### src/rtl/key_select_encoder.sv
// key_select_encoder: four active-low push-buttons -> registered 2-bit index
// of the most recently pressed key, feeding decoder2_4.in.
// Per key: 2-flop synchronizer, debouncer, press-edge detector; then a
// single-winner encoder with a hold register.
// Optional build macro SEL_ROUND_ROBIN_EN: round-robin winner selection among
// simultaneous presses instead of fixed highest-index priority.
module key_select_encoder #(
  parameter int DEBOUNCE_CYCLES = 16,
  parameter int CNT_W           = $clog2(DEBOUNCE_CYCLES + 1)
) (
  input  logic       clk,
  input  logic       reset,
  input  logic [3:0] key_n,
  input  logic       clear,
  output logic [3:0] key_state,
  output logic [1:0] sel,
  output logic       sel_valid,
  output logic       press_pulse
);

  // Counter value on which the next increment would reach DEBOUNCE_CYCLES.
  localparam logic [CNT_W-1:0] CNT_LAST = CNT_W'(DEBOUNCE_CYCLES - 1);

  logic [3:0]       sync_p0;
  logic [3:0]       sync_p1;
  logic [3:0]       act_p1;
  logic [CNT_W-1:0] cnt_p1 [4];
  logic [3:0]       key_state_d_p2;
  logic [3:0]       press_p2;
  logic             any_press_p2;
  logic [1:0]       win_p2;

  // Stage 0/1: two-flop synchronizer; flops idle at 1 (button released).
  always_ff @(posedge clk) begin
    if (reset) begin
      sync_p0 <= 4'hF;
      sync_p1 <= 4'hF;
    end else begin
      sync_p0 <= key_n;
      sync_p1 <= sync_p0;
    end
  end

  assign act_p1 = ~sync_p1;

  // Stage 1 -> key_state: per-key debounce; level flips only after a full run of disagreement.
  always_ff @(posedge clk) begin
    if (reset) begin
      key_state <= 4'b0000;
      for (int i = 0; i < 4; i++) cnt_p1[i] <= '0;
    end else begin
      for (int i = 0; i < 4; i++) begin
        if (act_p1[i] == key_state[i]) begin
          cnt_p1[i] <= '0;
        end else if (cnt_p1[i] == CNT_LAST) begin
          key_state[i] <= ~key_state[i];
          cnt_p1[i]    <= '0;
        end else begin
          cnt_p1[i] <= cnt_p1[i] + 1'b1;
        end
      end
    end
  end

  // Stage 2: delayed debounced level for rising-edge (press) detection.
  always_ff @(posedge clk) begin
    if (reset) key_state_d_p2 <= 4'b0000;
    else       key_state_d_p2 <= key_state;
  end

  // Release edges are deliberately ignored; only new presses compete.
  assign press_p2     = key_state & ~key_state_d_p2;
  assign any_press_p2 = |press_p2;

`ifdef SEL_ROUND_ROBIN_EN
  logic [1:0] ptr;
  logic [1:0] cand_p2;
  logic       found_p2;

  // Round-robin pick: search starts just after the last winner and wraps to it.
  always_comb begin
    win_p2   = ptr;
    cand_p2  = ptr;
    found_p2 = 1'b0;
    for (int k = 1; k <= 4; k++) begin
      cand_p2 = ptr + 2'(k);
      if (!found_p2 && press_p2[cand_p2]) begin
        win_p2   = cand_p2;
        found_p2 = 1'b1;
      end
    end
  end

  // Pointer remembers the last winner; clear leaves it alone.
  always_ff @(posedge clk) begin
    if (reset)             ptr <= 2'd3;
    else if (any_press_p2) ptr <= win_p2;
  end
`else
  // Fixed priority pick: the highest pressed index wins.
  always_comb begin
    win_p2 = 2'd0;
    if (press_p2[3])      win_p2 = 2'd3;
    else if (press_p2[2]) win_p2 = 2'd2;
    else if (press_p2[1]) win_p2 = 2'd1;
    else                  win_p2 = 2'd0;
  end
`endif

  // Stage 3: hold register; a press beats a simultaneous clear.
  always_ff @(posedge clk) begin
    if (reset) begin
      sel         <= 2'b00;
      sel_valid   <= 1'b0;
      press_pulse <= 1'b0;
    end else if (any_press_p2) begin
      sel         <= win_p2;
      sel_valid   <= 1'b1;
      press_pulse <= 1'b1;
    end else begin
      press_pulse <= 1'b0;
      if (clear) begin
        sel       <= 2'b00;
        sel_valid <= 1'b0;
      end
    end
  end

endmodule

### config.mk
export PLATFORM = asap7
export DESIGN_NAME = key_select_encoder
export DESIGN_NICKNAME = d
export VERILOG_FILES = /design/src/rtl/key_select_encoder.sv
export SDC_FILE = /design/constraint.sdc
export NUM_CORES = 1
export LEC_CHECK = 0
export BUFFER_PORTS_ARGS = -buffer_cell BUFx2_ASAP7_75t_R
export CAP_MARGIN = 15
export CORE_MARGIN = 2
export CORE_UTILIZATION = 50
export CORNER = WC
export DETAILED_ROUTE_END_ITERATION = 8
export GPL_TIMING_DRIVEN = 0
export PLACE_DENSITY = 0.75
export SLEW_MARGIN = 20
export SYNTH_ARGS = -nofsm -noshare
export SYNTH_HDL_FRONTEND = slang
export SYNTH_SLANG_ARGS = --single-unit
### constraint.sdc
# times in ps, capacitances in fF
create_clock -name clk -period 280 [get_ports clk]
set_clock_uncertainty 20 [all_clocks]
set_input_delay 42 -clock clk [delete_from_list [all_inputs] [get_ports clk]]
set_output_delay 42 -clock clk [all_outputs]
set_load 5 [all_outputs]
# --- After elaboration in Yosys (flattened, before gate mapping) ---
# Memory sizes are Yosys's and may differ from the RTL's.
# Cells that the tools add are included.
totals:
  ff_bits: 20
  ramBits: 20
  inputBits: 7
  out_inout_bits: 8
  memories: 1
op_classes:
  addsub: 4
  n_eq_ne: 8
  muxes: 66
  bitwise: 23
  n_reduce_logical: 6
mem_list:
  columns: ["memory", "depth", "word_bits", "rd", "rd_ports_with_merged_regs", "write_ports", "line", "source"]
  rows:
  - ["cnt_p1", 4, 5, 4, 0, 4, "27", "logic [CNT_W-1:0] cnt_p1 [4];"]
ops:
  columns: ["op", "n"]
  rows:
  - ["5-bit two-way mux", 12]
  - ["1-bit two-way mux", 50]
  - ["5-bit by 1-bit adder with 5-bit output (second input constant)", 4]
  - ["5-bit by 4-bit == test with 1-bit output (second input constant)", 4]
  - ["1-bit bitwise OR", 12]
  - ["2-bit two-way mux", 4]
  - ["1-bit inverter", 8]
  - ["4-bit inverter", 2]
  - ["2-bit AND reduction", 4]
  - ["4-bit AND", 1]
  - ["1-bit == test", 4]
  - ["4-bit OR reduction", 1]
  - ["2-bit nonzero test", 1]

# --- Depth between registers and ports, before layout ---
# Gate-level depths: netlist (run 1).
depth:
  word_depth: 8
  mapped_depth: 4
  ltp_nobuf: 3

# --- Worst setup path after synthesis (run 1) ---
# No wires, ideal clock.
synth_timing:
  kind: "reg-to-reg"
  startpoint: "register key_state[2]"
  endpoint: "register sel_valid"
  setup_time_ps: 28.8
  arrival_ps: 265.4
  required_time_ps: 231.2
  setup_slack_ps: -34.2
  stages_incl_launch_ff: 4
  n_path_buf: 0
  synth_period_minus_slack_ps: 314.2
  cell_sequence: "DFFHQNx1 INVx1 AO22x1 OA31x2"
synth_via:
  elab_chain_cells: 3
  word_cells_on_any_way: 4
  classes_between: "mux: 1; bitwise: 1; reduce/logical: 2"
synth_lines:
  columns: ["item", "line", "source"]
  rows:
  - ["start, declared", "15", "output logic [3:0] key_state,"]
  - ["start signal, assigned by index", "56", "key_state[i] <= ~key_state[i];"]
  - ["4-bit AND *", "72", "assign press_p2 = key_state & ~key_state_d_p2;"]
  - ["4-bit OR reduction *", "73", "assign any_press_p2 = |press_p2;"]
  - ["1-bit two-way mux / 2-bit nonzero test (equally long branches)", null, null]
  - ["end signal, assigned", "114", "sel_valid <= 1'b0;"]
  - ["end signal, assigned", "118", "sel_valid <= 1'b1;"]
  - ["end signal, assigned", "124", "sel_valid <= 1'b0;"]
  - ["end, declared", "17", "output logic sel_valid,"]
# Every way passes the cells marked *; elsewhere a longest branch is shown, timed or not.
# A chain may end at the register's enable or synchronous reset.

==> results of run 1 <==
==> kinds of logic (layout without fill, tap and decap cells) <==
group / count (synthesis) / in the layout / synth area share
flops: 40 / 40 / 0.536
buf+inv: 19 / 84 / 0.0449
compound gates: 17 / 17 / 0.109
xor+xnor: 8 / 8 / 0.0589
simple gates: 60 / 60 / 0.252
==> routing by layer <==
metal,part of all wire,track usage
M6,0,0
M7,0,0
M3,0.51,0.0837
M4,0.075,0.0205
M2,0.39,0.0732
M5,0.020,0.0130
==> cells in the final DEF (no fill, tap or decap) <==
cell and count:
INVx1 12, AND2x4 3, INVx3 1, DFFHQNx1 40
BUFx3 11, NAND2x1 8, OA21x2 2, BUFx2 47
OAI21x1 8, BUFx6f 6, NAND2x2 2, AND3x1 20
INVx2 4, OA211x2 1, AND2x2 2, XNOR2x2 4
OA31x2 2, OR3x1 6, OR2x2 6, XOR2x2 4
NOR2x1 5, AO22x2 2, AND3x2 2, BUFx4f 3
OR4x1 6, AOI221x1 2
==> repair_timing <==
action,4_1_cts,5_1_grt
endpoints found under the hold margin,9,0
hold buffers,10,0
resized for setup,25,6
pin swaps,7,5
setup buffers,27,8
setup endpoints to repair,19,26
==> synth_stat cells, drive strengths merged (3+ instances only) <==
cell and count:
AND2 5, AND3 22, BUF 3, DFFHQN 40
INV 16, NAND2 10, NOR2 5, OAI21 8
OR2 6, OR3 6, OR4 6, XNOR2 4
XOR2 4
==> stage by stage <==
stage               utilization  instances  total power, uW
floorplan                     -        144              146
global placement          0.596        204              148
detailed placement        0.596        204              148
CTS                       0.692        248              214
global route              0.709        255              220
finish                    0.709        255              214
==> power groups by stage <==
stage                     clock [uW]  combinational (uW)  sequential (uW)
after floorplan                    0                5.71              140
after global placement             0                7.58              140
after detailed placement           0                7.69              141
after CTS                       68.6                10.8              134
after global routing            73.0                11.9              135
final                           68.3                11.5              134
==> worst max path at each step <==
stage / to / start / cells past startpoint
after floorplan: key_state[0] / cnt_p1[0][0] / 3
after global placement: key_state[0] / cnt_p1[0][0] / 3
after detailed placement: key_state[0] / cnt_p1[0][0] / 3
after CTS: key_state[3] / key_state[3] / 2
after global routing: key_state[3] / key_state[3] / 2
final: cnt_p1[3][4] / key_state[3] / 4
==> flip-flops by register name (all words and copies together), names as in the netlist <==
signal and cells:
cnt_p1 20, key_state 4, key_state_d_p2 4, press_pulse 1, sel 2, sel_valid 1
sync_p0 4, sync_p1 4
==> worst max-delay path, cell delays in order, from the launching register on <==
cell and delay, ps:
DFFHQNx1 97, BUFx2 43, XNOR2x2 49, AND2x2 36, AND3x1 38
==> final cells by class <==
cell class | count | area [sq um] | share of cell area
Tap cell | 46 | 1.34 | 0.0466
Multi-Input combinational cell | 85 | 9.33 | 0.324
Sequential cell | 40 | 11.7 | 0.405
Inverter | 16 | 0.758 | 0.0263
Clock inverter | 1 | 0.0729 | 0.00253
Clock buffer | 7 | 0.598 | 0.0208
Timing Repair Buffer | 57 | 4.75 | 0.165
Buffer | 3 | 0.262 | 0.00912
==> impl_metrics.ini, run 1 <==
[placement]
dpl_worst_slack_ps = -40.5
placed_cell_area_sq_um = 24.2
gp_congestion = 0.510
dp_hpwl_microns = 229
port_buffers = 14

[sta]
tns_ps = -218
worst_slew_pin_slew_ps = 73.7
layout_worst_path_cycle_share = 1.06
setup_ws_ps = -17.9
maxSlewHeadroom = 0.770
grt_setup_unrepaired = yes
fmax_mhz = 3360
hold_viol = 0
post-route-min-period_ps = 298
finalMaxSlewViolations = 0
setup_viol = 23
whs_ps = 5.26

[power_and_ir_drop]
power_density_nw_per_um2 = 7440
clkPwrFrac = 0.319
comb_power_share = 0.054
p_sw_frac = 0.226
seqPwrFrac = 0.627
p_int_uw = 165
power_leakage_uw = 0.410
vdd_drop_max_mv = 2.90
p_switching_uw = 48.4

[setup_path]
r2r_start = key_state[3]
path_class = flop to flop
crit_fanout = 3
startpoint_type = flop
worst_ep_required_time_ps = 325
reg2reg_depth = 4
cp-end-kind = flop
crit_arrival_ps = 343
r2r_end = cnt_p1[3][4]
reg2reg_slack_ps = -18

[run_status]
outcome = finished, violations left
violations = setup timing

[global_route]
grt_max_degree = 13
grt_usage = 0.0392
grt_pass1_wl_microns = 570
grt_pass1_vias = 1395
grt-ovfl-total = 0

[floorplanning]
start_util = 0.536
die_h_microns = 10.6
core-area_sq_um = 40.6
die_x_microns = 10.6
die_area_sq_um = 112
rows = 23
io_pins = 15

[synthesis]
synth_top_area_frac = 0.536
synthesis.area_sq_um = 21.8
synth_top_cells_by_area = DFFHQNx1, AND3x1, OAI21x1
synth-async-reset-ratio = 0
seq_area_frac_synth = 0.536
avgSynthCellArea_sq_um = 0.151
yosys_most_used_dff = DFFHQNx1
yosysTopAreaCell = DFFHQNx1
synth_warnings = 1
ys_types = 22
synth_fp_nets = 151
synth_seq_cells = 40
syn_inst = 144

[clocking]
cts_tree = built
clkSinkCount = 40
clk_pin_slew_ps = 57
clk_path_buf_depth = 2
cts_root_buf = BUFx2
cts_made_buffers = 5
htreeDepth = 2
clk_latency_ps = 80

[route]
vias = 1432
post-route-drc-count = 0
drtIter0Drc = 27
ant_nets = 0
dr.pass1.iters = 2
vias_per_cell = 5.62
wl_m3_microns = 176
wl_per_cell_microns = 1.35
drt_wl_total_microns = 345
m2_length_microns = 135
dr_wl_m4_microns = 26

[cells_and_area]
num-fill-cells = 205
drive_above_1_share = 0.488
design_area_sq_um = 28.8
syn2layout_area_growth_pct = 32.2
nNetsFinal = 215
diodes = 0

[hold_path]
hold_path_class = input pin to flop
hp-start = reset
whs_endpoint = key_state_d_p2[1]
hold-path-cell-count = 4

[job]
cap_violations = 0
No activity file was read; power rests on OpenSTA's default activity.
==> run 2, diff against run 1 <==
PLACE_DENSITY = 0.73   (was 0.75)
clock period = 380 ps   (was 280 ps; I/O delays follow)
==> run 2 against run 1 <==
The run now ends clean; register-to-register slack gained 73 ps; critical path depth shrank 2; routed wire length shrank 12%; first-iteration DRC count grew 11%; cell count shrank 13%; core utilization shrank 7.7 points; combinational power shrank 44%; sequential share of layout area grew 4.9 points; design area shrank 11%.
==> impl_metrics.ini, run 2 (synthesized netlist as in run 1, its figures left out) <==
[setup_path]
path_class = flop to primary output
worst_ep_required_time_ps = 303
crit_slowest_cell = DFFHQNx1
path_delay_family = flip-flops
path_cells = INVx1 -> BUFx2
critPathMaxStageDelay_ps = 105
startpoint_type = flop
crit_arrival_ps = 279
crit_fanout = 4
cp-end-kind = primary output
critPathBufInv = 2

[route]
post-route-drc-count = 0
vias = 1247
m2_length_microns = 130
drt_wl_total_microns = 304
drtIter0Drc = 30
wl_per_cell_microns = 1.38
vias_per_cell = 5.64
ant_nets = 0
wl_m3_microns = 144
dr.pass1.iters = 2
dr_wl_m4_microns = 23

[sta]
setup_viol = 0
maxSlewHeadroom = 0.746
whs_ps = 11.8
tns_ps = 0
worst_slew_pin_slew_ps = 81.1
finalMaxSlewViolations = 0
hold_viol = 0
layout_worst_path_cycle_share = 0.938
grt_setup_unrepaired = no
post-route-min-period_ps = 356
fmax_mhz = 2810
setup_ws_ps = 23.7

[floorplanning]
core-area_sq_um = 40.6
die_x_microns = 10.6
start_util = 0.536
io_pins = 15
die_h_microns = 10.6
rows = 23
die_area_sq_um = 112

[clocking]
cts_root_buf = BUFx2
clk_latency_ps = 80
cts_made_buffers = 5
htreeDepth = 2
clkSinkCount = 40
cts_tree = built
clk_pin_slew_ps = 52
clk_path_buf_depth = 2
ctsResizeCount = 0

[cells_and_area]
nNetsFinal = 181
area.sequential_sq_um = 11.7
final_cell_mix = DFFHQNx1, BUFx2, AND3x1
syn2layout_area_growth_pct = 18.0
drive_above_1_share = 0.360
final_cells = 221
multi_input_area_sq_um = 9.13
num-fill-cells = 206
final_common_cell = DFFHQNx1
fin_util = 0.633
diodes = 0
regMostFlops = cnt_p1
largest_reg_flops = 20

[power_and_ir_drop]
p_switching_uw = 34.1
vdd_drop_max_mv = 2.71
power_leakage_uw = 0.317
power_density_nw_per_um2 = 6530
p_sw_frac = 0.203
seqPwrFrac = 0.593
p_int_uw = 133
clkPwrFrac = 0.369
comb_power_share = 0.039

[global_route]
grt_pass1_wl_microns = 518
grtUsagem2 = 0.0731
grt_usage = 0.0353
grt-ovfl-total = 0
grt_use_m3 = 0.0677
top_usage_layer = M2
grt_max_degree = 13
use_m4 = 0.0209
grt_pass1_vias = 1226

[placement]
port_buffers = 14
dpl_worst_slack_ps = 56.0
gp_congestion = 0.506
dp_hpwl_microns = 231
dp_cells = 204

[hold_path]
hold_path_class = input pin to flop

[run_status]
outcome = finished, final reports clean

[job]
cap_violations = 0
run 2: cell count changes in the layout (fill, tap and decap cells not counted), sizes merged:
cell / previous run / this run
BUF: 67 / 34
INV: 17 / 16
run 2: routing by layer:
metal / part of all wire / up-vias
M7: 0 / -
M6: 0 / 0
M5: 0.020 / 0
M4: 0.076 / 8
M3: 0.47 / 28
M2: 0.43 / 673
M1: - / 538
run 2: worst register-to-register path, stage by stage, from the launching register on:
cell,delay (ps)
DFFHQNx1,114
OR4x1,82
OR4x1,76
NAND2x2,19
run 2: area by class of cell:
| class | count | area share |
|---|---|---|
| timing repair buffer | 23 | 0.0653 |
| buffer | 3 | 0.0102 |
| sequential | 40 | 0.454 |
| clock buffer | 8 | 0.0346 |
| inverter | 16 | 0.0278 |
| multi-input combinational | 85 | 0.355 |
| tap | 46 | 0.0522 |
run 2: power by group through the flow:
stage	Clock (uW)	Combinational, uW	Sequential, uW
floorplan	0	4.25	103
global placement	0	5.64	104
detailed placement	0	5.73	104
CTS	63.2	6.54	99.4
global route	65.7	6.84	99.5
finish	61.8	6.46	99.3
run 2: through the flow:
step	area, sq um	total power, uW
finish	25.7	168
global route	25.7	172
detailed placement	24.1	109
CTS	25.5	169
global placement	24.1	109
floorplan	21.8	108
run 2: worst paths after layout:
kind                  end         start  slack (ps)  depth (start not counted)
max          key_state[0]  key_state[0]          24                          2
max reg2reg  key_state[3]  cnt_p1[3][0]          55                          3
min            sync_p0[2]      key_n[2]          12                          3
min reg2reg    sync_p1[0]    sync_p0[0]          48                          1
run 2: timing repair:
| item | 4_1_cts | 5_1_grt |
|---|---|---|
| endpoints found under the setup margin | 0 | 1 |
| hold buffers | 6 | 0 |
| setup buffers | 0 | 3 |
| hold endpoints to repair | 7 | 0 |
